==> src/rtl/sdram_arbiter_if.sv <==
// Requester and controller signals of the two-port SDRAM arbiter.
// slave is the arbiter's view; master is the requesters-plus-controller view.
interface sdram_arbiter_if #(
    parameter int SD_ADDR_WIDTH = 25,
    parameter int SD_DATA_WIDTH = 8
);
    logic [SD_ADDR_WIDTH-1:0] p0_addr;
    logic [SD_ADDR_WIDTH-1:0] p1_addr;
    logic [SD_DATA_WIDTH-1:0] p0_wr_data;
    logic [SD_DATA_WIDTH-1:0] p1_wr_data;
    logic                     p0_wr_enable;
    logic                     p1_wr_enable;
    logic                     p0_rd_enable;
    logic                     p1_rd_enable;
    logic                     p0_ack;
    logic                     p1_ack;
    logic [SD_DATA_WIDTH-1:0] p0_rd_data;
    logic [SD_DATA_WIDTH-1:0] p1_rd_data;
    logic                     p0_rd_ready;
    logic                     p1_rd_ready;
    logic                     p0_busy;
    logic                     p1_busy;

    logic [SD_ADDR_WIDTH-1:0] sd_addr;
    logic [SD_DATA_WIDTH-1:0] sd_wr_data;
    logic                     sd_wr_enable;
    logic                     sd_rd_enable;
    logic [SD_DATA_WIDTH-1:0] sd_rd_data;
    logic                     sd_rd_ready;
    logic                     sd_busy;
    logic                     sd_ack;

    modport slave (
        input  p0_addr, p1_addr, p0_wr_data, p1_wr_data,
               p0_wr_enable, p1_wr_enable, p0_rd_enable, p1_rd_enable,
               sd_rd_data, sd_rd_ready, sd_busy, sd_ack,
        output p0_ack, p1_ack, p0_rd_data, p1_rd_data,
               p0_rd_ready, p1_rd_ready, p0_busy, p1_busy,
               sd_addr, sd_wr_data, sd_wr_enable, sd_rd_enable
    );

    modport master (
        output p0_addr, p1_addr, p0_wr_data, p1_wr_data,
               p0_wr_enable, p1_wr_enable, p0_rd_enable, p1_rd_enable,
               sd_rd_data, sd_rd_ready, sd_busy, sd_ack,
        input  p0_ack, p1_ack, p0_rd_data, p1_rd_data,
               p0_rd_ready, p1_rd_ready, p0_busy, p1_busy,
               sd_addr, sd_wr_data, sd_wr_enable, sd_rd_enable
    );
endinterface

==> src/rtl/sdram_arbiter.sv <==
// Two-port arbiter for one sdram_controller: one command in flight, ack/read data routed to the owner only.
// Grant 1 cycle after request, enables held until pN_ack; SDRAM_ARB_FIXED_PRIO_EN gives port 0 strict priority.
module sdram_arbiter #(
    parameter int SD_ADDR_WIDTH = 25,
    parameter int SD_DATA_WIDTH = 8
) (
    input  logic           clk,
    input  logic           rst,
    sdram_arbiter_if.slave bus
);
    typedef enum logic [1:0] {IDLE, ISSUE, WAIT_RD, DRAIN} state_t;

    state_t                   state, state_nxt;
    logic                     owner, owner_nxt;
    logic                     is_rd, is_rd_nxt;
    logic                     last_grant, last_grant_nxt;
    logic [SD_ADDR_WIDTH-1:0] addr_q, addr_nxt;
    logic [SD_DATA_WIDTH-1:0] wdat_q, wdat_nxt;
    logic                     wr_en_q, wr_en_nxt;
    logic                     rd_en_q, rd_en_nxt;
    logic [1:0]               ack_q, ack_nxt;
    logic [1:0]               rdy_q, rdy_nxt;
    logic [1:0]               busy_q, busy_nxt;
    logic [SD_DATA_WIDTH-1:0] rdat0_q, rdat0_nxt;
    logic [SD_DATA_WIDTH-1:0] rdat1_q, rdat1_nxt;

    logic req0, req1, gnt, gnt_wr;

    assign req0 = bus.p0_wr_enable | bus.p0_rd_enable;
    assign req1 = bus.p1_wr_enable | bus.p1_rd_enable;

    always_comb begin : arbitration
`ifdef SDRAM_ARB_FIXED_PRIO_EN
        gnt = ~req0;
`else
        gnt = (req0 & req1) ? ~last_grant : req1;
`endif
        // A port raising both enables gets a write; its ack retires both.
        gnt_wr = gnt ? bus.p1_wr_enable : bus.p0_wr_enable;
    end

    always_comb begin : next_state
        state_nxt      = state;
        owner_nxt      = owner;
        is_rd_nxt      = is_rd;
        last_grant_nxt = last_grant;
        addr_nxt       = addr_q;
        wdat_nxt       = wdat_q;
        wr_en_nxt      = wr_en_q;
        rd_en_nxt      = rd_en_q;
        ack_nxt        = 2'b00;
        rdy_nxt        = 2'b00;
        busy_nxt       = busy_q;
        rdat0_nxt      = rdat0_q;
        rdat1_nxt      = rdat1_q;
        case (state)
            IDLE: begin
                if (req0 | req1) begin
                    owner_nxt      = gnt;
                    last_grant_nxt = gnt;
                    addr_nxt       = gnt ? bus.p1_addr : bus.p0_addr;
                    wdat_nxt       = gnt ? bus.p1_wr_data : bus.p0_wr_data;
                    wr_en_nxt      = gnt_wr;
                    rd_en_nxt      = ~gnt_wr;
                    is_rd_nxt      = ~gnt_wr;
                    busy_nxt[gnt]  = 1'b1;
                    state_nxt      = ISSUE;
                end
            end
            ISSUE: begin
                if (bus.sd_ack) begin
                    wr_en_nxt      = 1'b0;
                    rd_en_nxt      = 1'b0;
                    ack_nxt[owner] = 1'b1;
                    state_nxt      = is_rd ? WAIT_RD : DRAIN;
                end
            end
            WAIT_RD: begin
                if (bus.sd_rd_ready) begin
                    if (owner) rdat1_nxt = bus.sd_rd_data;
                    else       rdat0_nxt = bus.sd_rd_data;
                    rdy_nxt[owner] = 1'b1;
                    state_nxt      = DRAIN;
                end
            end
            DRAIN: begin
                // Returning to IDLE here forces a one-cycle gap before the next grant.
                if (!bus.sd_busy) begin
                    busy_nxt  = 2'b00;
                    state_nxt = IDLE;
                end
            end
            default: state_nxt = IDLE;
        endcase
    end

    always_ff @(posedge clk or posedge rst) begin
        if (rst) begin
            state      <= IDLE;
            owner      <= 1'b0;
            is_rd      <= 1'b0;
            last_grant <= 1'b1;
            addr_q     <= '0;
            wdat_q     <= '0;
            wr_en_q    <= 1'b0;
            rd_en_q    <= 1'b0;
            ack_q      <= 2'b00;
            rdy_q      <= 2'b00;
            busy_q     <= 2'b00;
            rdat0_q    <= '0;
            rdat1_q    <= '0;
        end else begin
            state      <= state_nxt;
            owner      <= owner_nxt;
            is_rd      <= is_rd_nxt;
            last_grant <= last_grant_nxt;
            addr_q     <= addr_nxt;
            wdat_q     <= wdat_nxt;
            wr_en_q    <= wr_en_nxt;
            rd_en_q    <= rd_en_nxt;
            ack_q      <= ack_nxt;
            rdy_q      <= rdy_nxt;
            busy_q     <= busy_nxt;
            rdat0_q    <= rdat0_nxt;
            rdat1_q    <= rdat1_nxt;
        end
    end

    assign bus.sd_addr      = addr_q;
    assign bus.sd_wr_data   = wdat_q;
    assign bus.sd_wr_enable = wr_en_q;
    assign bus.sd_rd_enable = rd_en_q;
    assign bus.p0_ack       = ack_q[0];
    assign bus.p1_ack       = ack_q[1];
    assign bus.p0_rd_ready  = rdy_q[0];
    assign bus.p1_rd_ready  = rdy_q[1];
    assign bus.p0_busy      = busy_q[0];
    assign bus.p1_busy      = busy_q[1];
    assign bus.p0_rd_data   = rdat0_q;
    assign bus.p1_rd_data   = rdat1_q;
endmodule

==> src/flat_wrapper.sv <==
// flat-port wrapper written by rule: the top's interface ports become plain ports
module sdram_arbiter_flat 
#(
    parameter int SD_ADDR_WIDTH = 25,
    parameter int SD_DATA_WIDTH = 8
)
  (clk, rst, bus_p0_addr, bus_p1_addr, bus_p0_wr_data, bus_p1_wr_data, bus_p0_wr_enable, bus_p1_wr_enable, bus_p0_rd_enable, bus_p1_rd_enable, bus_sd_rd_data, bus_sd_rd_ready, bus_sd_busy, bus_sd_ack, bus_p0_ack, bus_p1_ack, bus_p0_rd_data, bus_p1_rd_data, bus_p0_rd_ready, bus_p1_rd_ready, bus_p0_busy, bus_p1_busy, bus_sd_addr, bus_sd_wr_data, bus_sd_wr_enable, bus_sd_rd_enable);
  sdram_arbiter_if #(.SD_ADDR_WIDTH(SD_ADDR_WIDTH), .SD_DATA_WIDTH(SD_DATA_WIDTH)) bus_i ();
  input  logic clk;
  input  logic rst;
  input wire logic [$bits(bus_i.p0_addr)-1:0] bus_p0_addr;
  input wire logic [$bits(bus_i.p1_addr)-1:0] bus_p1_addr;
  input wire logic [$bits(bus_i.p0_wr_data)-1:0] bus_p0_wr_data;
  input wire logic [$bits(bus_i.p1_wr_data)-1:0] bus_p1_wr_data;
  input wire logic [$bits(bus_i.p0_wr_enable)-1:0] bus_p0_wr_enable;
  input wire logic [$bits(bus_i.p1_wr_enable)-1:0] bus_p1_wr_enable;
  input wire logic [$bits(bus_i.p0_rd_enable)-1:0] bus_p0_rd_enable;
  input wire logic [$bits(bus_i.p1_rd_enable)-1:0] bus_p1_rd_enable;
  input wire logic [$bits(bus_i.sd_rd_data)-1:0] bus_sd_rd_data;
  input wire logic [$bits(bus_i.sd_rd_ready)-1:0] bus_sd_rd_ready;
  input wire logic [$bits(bus_i.sd_busy)-1:0] bus_sd_busy;
  input wire logic [$bits(bus_i.sd_ack)-1:0] bus_sd_ack;
  output wire logic [$bits(bus_i.p0_ack)-1:0] bus_p0_ack;
  output wire logic [$bits(bus_i.p1_ack)-1:0] bus_p1_ack;
  output wire logic [$bits(bus_i.p0_rd_data)-1:0] bus_p0_rd_data;
  output wire logic [$bits(bus_i.p1_rd_data)-1:0] bus_p1_rd_data;
  output wire logic [$bits(bus_i.p0_rd_ready)-1:0] bus_p0_rd_ready;
  output wire logic [$bits(bus_i.p1_rd_ready)-1:0] bus_p1_rd_ready;
  output wire logic [$bits(bus_i.p0_busy)-1:0] bus_p0_busy;
  output wire logic [$bits(bus_i.p1_busy)-1:0] bus_p1_busy;
  output wire logic [$bits(bus_i.sd_addr)-1:0] bus_sd_addr;
  output wire logic [$bits(bus_i.sd_wr_data)-1:0] bus_sd_wr_data;
  output wire logic [$bits(bus_i.sd_wr_enable)-1:0] bus_sd_wr_enable;
  output wire logic [$bits(bus_i.sd_rd_enable)-1:0] bus_sd_rd_enable;
  assign bus_i.p0_addr = bus_p0_addr;
  assign bus_i.p1_addr = bus_p1_addr;
  assign bus_i.p0_wr_data = bus_p0_wr_data;
  assign bus_i.p1_wr_data = bus_p1_wr_data;
  assign bus_i.p0_wr_enable = bus_p0_wr_enable;
  assign bus_i.p1_wr_enable = bus_p1_wr_enable;
  assign bus_i.p0_rd_enable = bus_p0_rd_enable;
  assign bus_i.p1_rd_enable = bus_p1_rd_enable;
  assign bus_i.sd_rd_data = bus_sd_rd_data;
  assign bus_i.sd_rd_ready = bus_sd_rd_ready;
  assign bus_i.sd_busy = bus_sd_busy;
  assign bus_i.sd_ack = bus_sd_ack;
  assign bus_p0_ack = bus_i.p0_ack;
  assign bus_p1_ack = bus_i.p1_ack;
  assign bus_p0_rd_data = bus_i.p0_rd_data;
  assign bus_p1_rd_data = bus_i.p1_rd_data;
  assign bus_p0_rd_ready = bus_i.p0_rd_ready;
  assign bus_p1_rd_ready = bus_i.p1_rd_ready;
  assign bus_p0_busy = bus_i.p0_busy;
  assign bus_p1_busy = bus_i.p1_busy;
  assign bus_sd_addr = bus_i.sd_addr;
  assign bus_sd_wr_data = bus_i.sd_wr_data;
  assign bus_sd_wr_enable = bus_i.sd_wr_enable;
  assign bus_sd_rd_enable = bus_i.sd_rd_enable;
  sdram_arbiter #(.SD_ADDR_WIDTH(SD_ADDR_WIDTH), .SD_DATA_WIDTH(SD_DATA_WIDTH)) u_core (.clk(clk), .rst(rst), .bus(bus_i));
endmodule
==> config.mk <==
export PLATFORM = asap7
export DESIGN_NAME = sdram_arbiter_flat
export DESIGN_NICKNAME = d
export VERILOG_FILES = /design/src/rtl/sdram_arbiter_if.sv /design/src/rtl/sdram_arbiter.sv /design/src/flat_wrapper.sv
export SDC_FILE = /design/constraint.sdc
export NUM_CORES = 1
export LEC_CHECK = 0
export BUFFER_PORTS_ARGS = -buffer_cell BUFx2_ASAP7_75t_R
export CORE_MARGIN = 0.75
export CORE_UTILIZATION = 54
export CORNER = TC
export DETAILED_ROUTE_END_ITERATION = 6
export PLACE_DENSITY = 0.95
export SLEW_MARGIN = 20
export SYNTH_ARGS = -nofsm -noshare
export SYNTH_HDL_FRONTEND = slang
export SYNTH_SLANG_ARGS = --single-unit
==> constraint.sdc <==
# times in ps, capacitances in fF
create_clock -name clk -period 760 [get_ports clk]
set_input_delay 38 -clock clk [delete_from_list [all_inputs] [get_ports clk]]
set_output_delay 38 -clock clk [all_outputs]
set_load 1 [all_outputs]
=== Yosys cells after proc, flatten, opt, wreduce, memory -nomap -nowiden ===
Cells that the tools add are included.

* Register bits: 62
* Input port bits: 83
* Output and inout bits: 57
* Logic and storage cells: 68

* $lt $le $gt $ge: 4
* Eq/ne operators: 7
* Multiplexer cells: 25
* Bitwise operators: 8
* Reductions and logical operators: 11

{| class="wikitable"
|+ Operator list
! cell !! number
|-
| 2-to-1 mux 25 bit || 1
|-
| 2-to-1 mux 2 bit || 9
|-
| AND reduction 3 bit || 4
|-
| 2-to-1 mux 1 bit || 8
|-
| 2-to-1 mux 8 bit || 1
|-
| one-hot mux 2 bit (4 select lines) || 1
|-
| inequality test 2 bit, second input constant || 3
|-
| equality test 2 bit, second input constant || 2
|-
| less-than comparator 1 x 2 -> 1 bit, second input constant || 2
|-
| one-hot mux 1 bit (2 select lines) || 2
|-
| one-hot mux 2 bit (2 select lines) || 1
|-
| AND reduction 4 bit || 1
|-
| nonzero test 2 bit || 2
|-
| inverter 1 bit || 3
|-
| OR 1 bit || 3
|-
| demux 1 bit (select 1 bit) || 2
|-
| equality test 2 x 1 -> 1 bit, second input constant || 1
|-
| >= comparator 1 bit, second input constant || 2
|-
| logical AND 1 bit || 2
|-
| logical NOT 2 bit || 1
|-
| inequality test 2 x 1 -> 1 bit, second input constant || 1
|-
| OR 2 bit || 1
|-
| AND reduction 2 bit || 1
|-
| bitwise AND 1 bit || 1
|}

=== Depth between registers and ports, before layout ===
Gate-level depths: netlist (run 1).

* Depth after elaboration: 10
* Gate-level depth with buffers: 6
* Depth with buffers taken out: 4

=== Worst setup path before layout (run 1) ===
No wires, ideal clock.

* Kind: register to register
* From: register u_core.state[0]
* To: register u_core.rdat1_q[0] (netlist: u_core.bus.p1_rd_data[0])
* Setup time: 18.8 ps
* Arrival time: 214.2 ps
* Data required time: 741.2 ps
* Path slack: 527.0 ps
* Stages on the path, launching flop included: 6
* Buffers on the path: 1
* Period minus slack after synthesis: 233.0 ps
* Path through: DFFASRHQNx1 INVx1 OR4x1 BUFx2 INVx2 OA21x2

* Word-level cells in the longest chain between the ends: 2

{| class="wikitable"
|+ Ends and longest elaborated chain
! element !! RTL line !! text
|-
| start: declaration || sdram_arbiter.sv:13 || <nowiki>state_t state, state_nxt;</nowiki>
|-
| start signal: assignment || sdram_arbiter.sv:113 || <nowiki>state <= state_nxt;</nowiki>
|-
| equality test 2 bit || sdram_arbiter.sv:56 || <nowiki>case (state)</nowiki>
|-
| AND reduction 3 bit (no line) || - ||
|-
| end signal: assignment || sdram_arbiter.sv:125 || <nowiki>rdat1_q <= rdat1_nxt;</nowiki>
|-
| end: declaration || sdram_arbiter.sv:25 || <nowiki>logic [SD_DATA_WIDTH-1:0] rdat1_q, rdat1_nxt;</nowiki>
|}

No other way between the ends.
A chain may end at the register's enable or synchronous reset.

=== Worst setup path in the final report (run 1) ===
* From: register u_core.last_grant
* To: register u_core.addr_q[1] (netlist: u_core.bus.sd_addr[1])

* Word-level cells in the longest chain between the ends: 3

{| class="wikitable"
|+ Ends and longest elaborated chain
! element !! RTL line !! text
|-
| start: declaration || sdram_arbiter.sv:16 || <nowiki>logic last_grant, last_grant_nxt;</nowiki>
|-
| start signal: assignment || sdram_arbiter.sv:116 || <nowiki>last_grant <= last_grant_nxt;</nowiki>
|-
| inverter 1 bit || sdram_arbiter.sv:36 || <nowiki>gnt = (req0 & req1) ? ~last_grant : req1;</nowiki>
|-
| 2-to-1 mux 1 bit || sdram_arbiter.sv:36 ||
|-
| 2-to-1 mux 25 bit || sdram_arbiter.sv:61 || <nowiki>addr_nxt = gnt ? bus.p1_addr : bus.p0_addr;</nowiki>
|-
| end signal: assignment || sdram_arbiter.sv:117 || <nowiki>addr_q <= addr_nxt;</nowiki>
|-
| end: declaration || sdram_arbiter.sv:17 || <nowiki>logic [SD_ADDR_WIDTH-1:0] addr_q, addr_nxt;</nowiki>
|}

No other way between the ends.

==> results of run 1 <==
## report_power, final
group | switching, W | total (W) | internal, W
registers | 0.0000203 | 0.000188 | 0.000168
logic | 0.000112 | 0.000246 | 0.000134
clock network | 0.0000360 | 0.0000654 | 0.0000294
## synthesized netlist by cell type
library cell / n / area (sq um)
INVx1: 63 / 2.756
DFFASRHQNx1: 62 / 23.50
AO21x1: 39 / 3.412
AND2x2: 38 / 3.324
OA22x2: 35 / 5.103
OA21x2: 21 / 2.143
OR2x2: 17 / 1.487
BUFx2: 9 / 0.6561
BUFx3: 5 / 0.4374
NOR2x1: 5 / 0.4374
BUFx12f: 3 / 0.7873
INVx2: 2 / 0.1166
OR4x1: 2 / 0.2041
AND3x1: 1 / 0.08748
AOI21x1: 1 / 0.1166
NAND2x1: 1 / 0.08748
NAND3x2: 1 / 0.2916
OA211x2: 1 / 0.1166
OAI22x1: 1 / 0.1458
OR3x1: 1 / 0.08748
OR4x2: 1 / 0.1166
TIEHIx1: 1 / 0.04374
## per-layer routing
layer	vias up	track usage [%]
M1	1325	-
M2	1798	23.61
M3	298	21.75
M4	65	4.621
M5	0	3.832
M6	0	0
M7	-	0
## final cells by class
cell class	count	area (sq um)
Tap cell	66	1.925
Sequential cell	62	23.50
Clock inverter	4	0.3208
Inverter	65	2.887
Fill cell	421	21.05
Tie cell	62	2.712
Timing Repair Buffer	142	10.51
Clock buffer	12	1.239
Multi-Input combinational cell	165	17.16
## through the flow
stage | power [W] | hold slack, ps | instance area (sq um) | cells
2_1_floorplan | 0.0003752 | 56.03 | 48.13 | 371
3_3_place_gp | 0.0004291 | 59.92 | 58.41 | 560
3_5_place_dp | 0.0004375 | 59.84 | 58.70 | 562
4_1_cts | 0.0005004 | 7.718 | 60.26 | 578
5_1_grt | 0.0005176 | 4.423 | 60.26 | 578
6_report | 0.0004995 | 9.564 | 60.26 | 578
## cells in the final DEF (no fill, tap or decap)
cell and count:
BUFx2 148, INVx1 62, DFFASRHQNx1 62, TIEHIx1 62, AO21x1 39, AND2x2 38, OA22x2 35, OA21x2 21
OR2x2 17, NOR2x1 5, INVx2 3, OR4x1 2, INVx4 2, INVx3 2, BUFx10 2, BUFx6f 2
OR4x2 1, AND3x1 1, NAND3x2 1, OAI22x1 1, OR3x1 1, NAND2x1 1, OA211x2 1, AOI21x1 1
BUFx8 1, BUFx3 1
## worst max-delay path: stages, from the launching register on
cell and delay, ps:
DFFASRHQNx1 78, OAI22x1 107, AND2x2 47, OA22x2 24
## cells by family after synthesis
group,synth area share [%]
AO/OA/AOI/OAI,24.28
other,0.09622
buffers and inverters,10.46
flip-flops,51.70
AND/OR/NAND/NOR,13.47
## sequential cells by signal, indices dropped and copies added (netlist names)
name                     cells
u_core.bus.sd_addr          25
u_core.bus.p0_rd_data        8
u_core.bus.p1_rd_data        8
u_core.bus.sd_wr_data        8
u_core.ack_q                 2
u_core.busy_q                2
u_core.rdy_q                 2
u_core.state                 2
u_core.bus.sd_rd_enable      1
u_core.bus.sd_wr_enable      1
u_core.is_rd                 1
u_core.last_grant            1
u_core.owner                 1
## how the worst max path moves through the flow
| stage | cells after the start | start | slack, ps | end |
|---|---|---|---|---|
| 2_1_floorplan | 1 | rst | 484 | u_core.last_grant$_DFFE_PP1P_ |
| 3_3_place_gp | 3 | u_core.state[1]$_DFFE_PP0P_ | 436 | u_core.bus.sd_wr_enable$_DFFE_PP0P_ |
| 3_5_place_dp | 3 | u_core.last_grant$_DFFE_PP1P_ | 483 | u_core.bus.sd_addr[1]$_DFFE_PP0P_ |
| 4_1_cts | 3 | u_core.last_grant$_DFFE_PP1P_ | 478 | u_core.bus.sd_wr_data[2]$_DFFE_PP0P_ |
| 5_1_grt | 3 | u_core.last_grant$_DFFE_PP1P_ | 466 | u_core.bus.sd_wr_data[2]$_DFFE_PP0P_ |
| 6_report | 3 | u_core.last_grant$_DFFE_PP1P_ | 477 | u_core.bus.sd_addr[1]$_DFFE_PP0P_ |
==> impl_summary.txt, run 1 <==
----------------------------------------------------
[STA]
  RSZ-0062 raised after global routing ... no
  Total count of max-transition violations in the final report ... 0
  Final hold violation count ... 0
  Worst Clk Skew ... 6.044 ps
  Sum Neg Setup Slack ... 0 ps
  Period minus WS final ... 283.4 ps
  Worst relative slew slack ... 29.06%
  Final number of setup-violating endpoints ... 0
  Transition time of the tightest slew-check pin ... 227.0 ps
  Share of the clock period used by the worst path after layout ... 37.29%
  Highest clock rate ... 3528 MHz
  Post-layout worst setup margin ... 476.6 ps

[Detailed routing]
  Length of routed M3 wiring ... 484 microns
  Count of nets left with antenna violations after detail routing ... 0
  Average via count per standard cell ... 6.031
  M4 wire len ... 159 microns
  Post-route DRC ... 0
  Detailed-routing iteration count for the pre-antenna-repair pass ... 2
  Detailed-route via count ... 3,486
  Length of routed wiring on M2 ... 311 microns
  Wire length reported by the detailed router ... 1.004 mm
  Max Used Layer ... M5
  Post-DR wirelength/cell ... 1.737 microns
  Detailed router's first-iteration violation count ... 89

[Clock tree]
  CTS Hold Bufs ... 0
  Clock-pin slew reported for the worst setup and hold paths after clock tree synthesis ... 32 ps
  Cell chosen for the clock root ... BUFx2
  Total setup buffers inserted after CTS ... 0
  Number of clock sinks ... 62
  CTS H-tree lvls ... 3
  Number of buffers on the longest clock path ... 2
  Clock tree from TritonCTS ... done
  Cts repair resizes ... 0
  Total clock buffers created by CTS ... 9
  Clock Latency Late Sink ... 63 ps

[Yosys]
  Synthesized cell area ... 45.46 sq um
  Gate count of the mapped netlist ... 310
  Distinct cell type count after synthesis ... 22
  Count of synthesis-stage warnings from yosys ... 1
  Post-Syn Area per Cell ... 0.1466 sq um
  Seq cells post-synth ... 62
  Portion of the post-synthesis area used by sequential elements ... 51.70%

[Worst setup path]
  Worst Reg-to-Reg Cells ... 3
  Arrival time worst endpoint ... 328 ps
  Crit start category ... flip-flop
  Reg-to-reg critical path endpoint ... u_core.bus.sd_addr[1]$_DFFE_PP0P_
  Required time worst endpoint ... 805 ps
  Largest fanout of any net on the critical path ... 34
  Endpoint type of the worst setup path ... flip-flop
  Reg-to-reg critical path startpoint ... u_core.last_grant$_DFFE_PP1P_
  R2R setup slack ... 477 ps
  Kind of critical path ... reg2reg

[Floorplanning]
  Area of the core region ... 81.31 sq um
  Effective utilization at floorplan ... 55.91%
  # IOs ... 140
  Die area ... 114.0 sq um
  Number of rows in the core area ... 33
  Horizontal die dimension ... 10.68 microns
  Die Ht ... 10.68 microns

[Placement]
  Pre-CTS WS ... 483.0 ps
  Placer's final routability congestion estimate ... 0.5501
  DP Wirelength ... 774.9 microns
  Port Buffers ... 139

[Run status]
  Result of the run ... complete, no violations

[Power]
  Worst VDD drop ... 0.002224 V
  Total power per unit cell area ... 8290 nW/um^2
  Reported leakage power ... 41.33 nW

[Global route]
  Vias in the first global route ... 3,507
  First-pass GRT wire length ... 1.584 mm
  Total overflow reported by the global router ... 0
  Largest net degree at the start of global routing ... 63
  Overall global routing resource usage ... 10.92%

[Hold path]
  Worst min-delay path category ... in2reg
  Worst-case hold path end point ... u_core.bus.p0_rd_data[3]$_DFFE_PP0P_
  Number of cells traversed by the worst hold path ... 3
  Worst Hold Launch ... bus_sd_rd_data[3]

[Finish]
  Area growth from synthesis to layout ... 32.55%
  Share of post-route cells with drive strength above 1 ... 53.71%
  Final-stage net count ... 590
  Fraction of the core area covered by cells at the end of the flow ... 74.11%
  Diode count ... 0

[Job]
  Max Cap Viol ... 0

----------------------------------------------------
Power figures use the tool's default switching activity.
==> run 2, diff against run 1 <==
Settings changed: CORE_UTILIZATION 54 to 50, PLACE_DENSITY 0.95 to 0.9.
Clock period 760 ps to 280 ps, I/O delays scaled along.
==> impl_summary.txt, run 2 (synthesis results as in run 1) <==
----------------------------------------------------
[Clock tree]
  Cts repair resizes ... 0
  Clock Latency Late Sink ... 59 ps
  Cell chosen for the clock root ... BUFx2
  Total clock buffers created by CTS ... 9
  Total setup buffers inserted after CTS ... 0
  Number of clock sinks ... 62
  Clock tree from TritonCTS ... done
  CTS H-tree lvls ... 3
  Clock-pin slew reported for the worst setup and hold paths after clock tree synthesis ... 29 ps
  Number of buffers on the longest clock path ... 2

[Global route]
  M4 usage in global routing ... 4.803%
  Largest net degree at the start of global routing ... 35
  Layer carrying the most global-route usage ... M2
  Overall global routing resource usage ... 11.80%
  Global routing usage on M2 ... 25.15%
  First-pass GRT wire length ... 1.863 mm
  Global routing M3 resource utilization ... 24.60%
  Total overflow reported by the global router ... 0
  Vias in the first global route ... 3,995

[Worst setup path]
  Worst Reg-to-Reg Cells ... 5
  R2R setup slack ... 13 ps
  CP endpoint ... u_core.bus.sd_addr[7]$_DFFE_PP0P_
  Reg-to-reg critical path endpoint ... u_core.bus.sd_addr[7]$_DFFE_PP0P_
  Reg-to-reg critical path startpoint ... u_core.state[1]$_DFFE_PP0P_
  Crit start category ... flip-flop
  Endpoint type of the worst setup path ... flip-flop
  Critical path origin ... u_core.state[1]$_DFFE_PP0P_
  Kind of critical path ... reg2reg
  Largest fanout of any net on the critical path ... 24
  Arrival time worst endpoint ... 308 ps
  Required time worst endpoint ... 322 ps

[STA]
  RSZ-0062 raised after global routing ... no
  Final hold violation count ... 0
  Worst relative slew slack ... 54.81%
  Highest clock rate ... 3751 MHz
  Period minus WS final ... 266.6 ps
  Sum Neg Setup Slack ... 0 ps
  Worst Clk Skew ... 4.855 ps
  Transition time of the tightest slew-check pin ... 144.6 ps
  Share of the clock period used by the worst path after layout ... 95.20%
  Total count of max-transition violations in the final report ... 0
  Final number of setup-violating endpoints ... 0

[Detailed routing]
  Post-route DRC ... 0
  Detailed-routing iteration count for the pre-antenna-repair pass ... 3
  Detailed-route via count ... 3,911
  Detailed router's first-iteration violation count ... 142
  Post-DR wirelength/cell ... 1.715 microns
  Count of nets left with antenna violations after detail routing ... 0
  Wire length reported by the detailed router ... 1.135 mm
  Average via count per standard cell ... 5.908

[Finish]
  Max reg flops ... 25
  Area growth from synthesis to layout ... 45.58%
  Final-stage net count ... 672
  Diode count ... 0
  Most common cell after layout, fill and taps aside ... BUFx2
  Share of post-route cells with drive strength above 1 ... 59.97%
  Leading cell types in the layout, fill and taps excluded ... BUFx2 (228), INVx1 (62), DFFASRHQNx1 (62), TIEHIx1 (62), AO21x1 (39)
  Fillers ... 398
  Final design instance area without fill ... 66.18 sq um

[Floorplanning]
  Number of rows in the core area ... 35
  Area of the core region ... 89.81 sq um
  Horizontal die dimension ... 11.04 microns
  Die area ... 121.8 sq um
  Effective utilization at floorplan ... 50.62%
  Die Ht ... 11.04 microns
  # IOs ... 140

[Placement]
  Placer's final routability congestion estimate ... 0.5960
  Port Buffers ... 139
  DP Wirelength ... 800.9 microns
  Total cell area at the placement stage ... 59.11 sq um

[Run status]
  Result of the run ... complete, no violations

[Power]
  Reported leakage power ... 46.85 nW
  Worst VDD drop ... 0.007734 V
  Total power per unit cell area ... 22,160 nW/um^2

[Hold path]
  Worst min-delay path category ... in2reg

[Job]
  Max Cap Viol ... 0

----------------------------------------------------
[run 2: cell count changes in the layout (fill, tap and decap cells not counted)]
cell	before	now
BUFx2	148	228
BUFx3	1	6
INVx3	2	0
INVx4	2	0
BUFx6f	2	1
[run 2: timing repair]
action,CTS,global route
setup endpoints to repair,0,0
hold buffers,78,0
hold endpoints to repair,81,0
[run 2: layout make-up]
cell class | count | area [sq um] | share of cell area, %
Tap cell | 70 | 2.041 | 3.084
Tie cell | 62 | 2.712 | 4.098
Clock buffer | 14 | 1.385 | 2.093
Inverter | 65 | 2.887 | 4.362
Timing Repair Buffer | 224 | 16.49 | 24.92
Multi-Input combinational cell | 165 | 17.16 | 25.93
Sequential cell | 62 | 23.50 | 35.51
[run 2: through the flow]
step	util (%)	total power (W)	hold WS, ps	std cells	worst slack, ps
floorplan	-	0.001018	37.70	371	28.40
global placement	65.81	0.001174	49.55	570	33.86
global route	73.69	0.001522	0.3853	662	6.420
CTS	73.69	0.001462	2.960	662	16.61
finish	73.69	0.001466	3.871	662	13.43
detailed placement	65.81	0.001187	50.47	570	26.98
[run 2: where the power goes]
part	total [W]	switching (W)	internal [W]
clock network	0.000166	0.0000858	0.0000806
registers	0.000511	0.0000545	0.000457
logic	0.000789	0.000338	0.000451
[run 2: worst min path at each step]
stage	end	startpoint	slack, ps	cells past startpoint
finish	u_core.is_rd$_DFFE_PP0P_	bus_p0_wr_enable	4	4
global route	u_core.bus.p1_rd_data[3]$_DFFE_PP0P_	bus_sd_rd_data[3]	0.4	4
global placement	u_core.bus.p1_rd_data[1]$_DFFE_PP0P_	rst	50	2
detailed placement	u_core.bus.p1_rd_data[1]$_DFFE_PP0P_	rst	50	2
CTS	u_core.is_rd$_DFFE_PP0P_	bus_p0_wr_enable	3	4
floorplan	u_core.state[1]$_DFFE_PP0P_	bus_sd_ack	38	2
[run 2: layer usage]
layer | vias up | routed length [microns]
M1 | 1487 | -
M2 | 1983 | 350
M3 | 377 | 560
M4 | 64 | 180
M5 | 0 | 43
M6 | 0 | 0
M7 | - | 0
[run 2: critical path, stage by stage (launching register included)]
cell and delay, ps:
DFFASRHQNx1 98, NAND3x2 33, BUFx3 43, AO21x1 26, OA22x2 22, BUFx2 18
==> run 3, diff against run 2 <==
Settings changed: ABC_AREA set to 1, CORE_UTILIZATION 50 to 52.
==> impl_summary.txt, run 3 <==
----------------------------------------------------
[Placement]
  Total instance count after detailed placement ... 704
  Placer's final routability congestion estimate ... 0.5357
  Port Buffers ... 139
  DP Wirelength ... 882.2 microns

[Worst setup path]
  Cells along the critical path ... NAND2x1, AOI21x1, INVx2, BUFx3, NAND2x1, OAI21x1, BUFx2
  Crit start category ... flip-flop
  Slowest CP cell ... DFFASRHQNx1
  Required time worst endpoint ... 328 ps
  Kind of critical path ... reg2reg
  Worst path max stage delay ... 77 ps
  Critical path buffers and inverters ... 3
  Worst Reg-to-Reg Cells ... 7
  Arrival time worst endpoint ... 317 ps
  Reg-to-reg critical path endpoint ... u_core.is_rd$_DFFE_PP0P_
  Reg-to-reg critical path startpoint ... u_core.state[0]$_DFFE_PP0P_
  Family with the most delay on the worst path ... buffers and inverters
  R2R setup slack ... 11 ps
  Largest fanout of any net on the critical path ... 12
  Endpoint type of the worst setup path ... flip-flop
  Worst path most repeated cell ... NAND2x1
  Worst path depth ... 7

[Floorplanning]
  Area of the core region ... 102.0 sq um
  Die Ht ... 11.72 microns
  Number of rows in the core area ... 37
  # IOs ... 140
  Horizontal die dimension ... 11.72 microns
  Effective utilization at floorplan ... 53.28%
  Die area ... 137.4 sq um

[Detailed routing]
  Post-route DRC ... 0
  Average via count per standard cell ... 5.754
  Post-DR wirelength/cell ... 1.645 microns
  Wire length reported by the detailed router ... 1.382 mm
  Detailed router's first-iteration violation count ... 42
  Detailed-route via count ... 4,833
  Count of nets left with antenna violations after detail routing ... 0
  Detailed-routing iteration count for the pre-antenna-repair pass ... 3

[Power]
  Logic gate share of total power ... 56.1%
  Switching power share of the total ... 41.86%
  Internal power summed over all cells ... 0.0008794 W
  Total power per unit cell area ... 19,240 nW/um^2
  NetSw ... 0.0006333 W
  Reported leakage power ... 53.38 nW
  Fraction of power consumed by sequential logic ... 32.5%
  Worst VDD drop ... 0.01004 V
  Power consumption ... 0.001513 W
  Part of the total power dissipated in the clock network ... 11.4%

[Finish]
  Final-stage net count ... 845
  Post-layout instance count excluding filler cells ... 840
  Area occupied by multi-input gates ... 22.86 sq um
  Leading cell types in the layout, fill and taps excluded ... BUFx2 (269), INVx1 (124), NAND2x1 (66)
  Area growth from synthesis to layout ... 44.69%
  Fillers ... 456
  Footprint of the flip-flops and latches ... 23.50 sq um
  Share of post-route cells with drive strength above 1 ... 38.64%
  Most common cell after layout, fill and taps aside ... BUFx2
  Diode count ... 0
  Max reg flops ... 25

[Global route]
  Layer carrying the most global-route usage ... M3
  Vias in the first global route ... 5,035
  Global routing usage on M2 ... 24.58%
  M4 usage in global routing ... 3.941%
  Largest net degree at the start of global routing ... 37
  Global routing M3 resource utilization ... 28.98%
  Total overflow reported by the global router ... 0
  First-pass GRT wire length ... 2.254 mm
  Overall global routing resource usage ... 12.80%

[STA]
  Worst Clk Skew ... 4.686 ps
  RSZ-0062 raised after global routing ... no
  Share of the clock period used by the worst path after layout ... 95.99%
  Highest clock rate ... 3721 MHz
  Period minus WS final ... 268.8 ps
  Total count of max-transition violations in the final report ... 0
  Transition time of the tightest slew-check pin ... 123.3 ps
  Sum Neg Setup Slack ... 0 ps
  Final hold violation count ... 0
  Worst relative slew slack ... 61.48%
  Final number of setup-violating endpoints ... 0

[Job]
  Max Cap Viol ... 0

[Yosys]
  Most area-consuming cells after synthesis ... DFFASRHQNx1 (43%), NAND2x1 (11%), INVx1 (10%)
  Count of synthesis-stage warnings from yosys ... 1
  Async set or reset register ratio after synthesis ... 100.0%
  Share of the synthesized area in the top cell type ... 43.26%
  Cell with the most instances after synthesis ... INVx1
  Top_reg_cell synth ... DFFASRHQNx1
  Seq cells post-synth ... 62
  Synthesized cell area ... 54.33 sq um
  Post-Syn Area per Cell ... 0.1243 sq um
  Portion of the post-synthesis area used by sequential elements ... 43.26%
  Distinct cell type count after synthesis ... 22
  Largest area contributor in the synthesized netlist ... DFFASRHQNx1
  Top cell types by occurrence after synthesis ... INVx1 (125), NAND2x1 (66), DFFASRHQNx1 (62)
  Gate count of the mapped netlist ... 437

[Hold path]
  Worst Hold Launch ... bus_p1_addr[6]
  Number of cells traversed by the worst hold path ... 6
  Worst-case hold path end point ... u_core.bus.sd_addr[6]$_DFFE_PP0P_
  Worst min-delay path category ... in2reg

[Clock tree]
  Clock tree from TritonCTS ... done
  Total clock buffers created by CTS ... 9
  Cell chosen for the clock root ... BUFx2
  CTS H-tree lvls ... 3
  Number of clock sinks ... 62
  Clock Latency Late Sink ... 61 ps
  Number of buffers on the longest clock path ... 2
  Clock-pin slew reported for the worst setup and hold paths after clock tree synthesis ... 29 ps

[Run status]
  Result of the run ... complete, no violations

----------------------------------------------------
==> run 3: how the worst max path moves through the flow <==
stage / from / end
4_1_cts: u_core.state[0]$_DFFE_PP0P_ / u_core.is_rd$_DFFE_PP0P_
3_3_place_gp: u_core.state[0]$_DFFE_PP0P_ / u_core.bus.sd_addr[16]$_DFFE_PP0P_
2_1_floorplan: rst / u_core.last_grant$_DFFE_PP1P_
3_5_place_dp: u_core.state[0]$_DFFE_PP0P_ / u_core.bus.sd_addr[16]$_DFFE_PP0P_
6_report: u_core.state[0]$_DFFE_PP0P_ / u_core.is_rd$_DFFE_PP0P_
5_1_grt: u_core.state[0]$_DFFE_PP0P_ / u_core.is_rd$_DFFE_PP0P_
==> run 3: power groups by stage <==
stage	combinational (W)	sequential (W)	clock, W
2_1_floorplan	0.000575	0.000492	0
3_3_place_gp	0.000729	0.000496	0
3_5_place_dp	0.000743	0.000499	0
4_1_cts	0.000824	0.000491	0.000172
5_1_grt	0.000891	0.000498	0.000184
6_report	0.000849	0.000491	0.000173
==> run 3: logic make-up after synthesis <==
group / Yosys count / synth area share, %
and+or+nand+nor: 132 / 21.87
buffers and inverters: 147 / 14.57
other: 1 / 0.08052
AOI/OAI and AO/OA: 95 / 20.21
DFF: 62 / 43.26
==> run 3: metal layers <==
layer,share of wire (%),up-vias,routed length (microns)
M7,0,-,0
M6,0,0,0
M5,4.5,0,62
M4,12,82,161
M3,55,405,755
M2,29,2491,403
M1,-,1855,-
==> run 3: stage by stage <==
stage | area [sq um] | hold slack, ps | utilization [%] | setup slack, ps
after floorplan | 56.99 | 19.87 | - | 28.40
after global placement | 68.25 | 39.98 | 66.94 | 32.98
after detailed placement | 68.25 | 40.48 | 66.94 | 24.12
after CTS | 77.84 | 0.6284 | 76.35 | 12.45
after global routing | 78.60 | 0.2044 | 77.09 | 5.800
final | 78.60 | 4.039 | 77.09 | 11.24
==> run 3: final cells by class <==
cell class              instances  area share, %
tie cells                      62          3.450
repair buffers                272          25.71
multi-input cells             227          29.09
flip-flops and latches         62          29.90
well taps                      74          2.745
inverters                     128          7.197
clock buffers                  15          1.911
==> run 3: repair_timing <==
action	4_1_cts	5_1_grt
setup buffers	0	2
gates resized for setup	0	0
hold buffers	111	8
setup endpoints to repair	0	1
hold endpoints to repair	77	8
==> run 3: worst register-to-register path, stage by stage, from the launching register on <==
cell and delay [ps]:
DFFASRHQNx1 77, NAND2x1 28, AOI21x1 20, INVx2 34, BUFx3 47, NAND2x1 18
OAI21x1 11, BUFx2 21
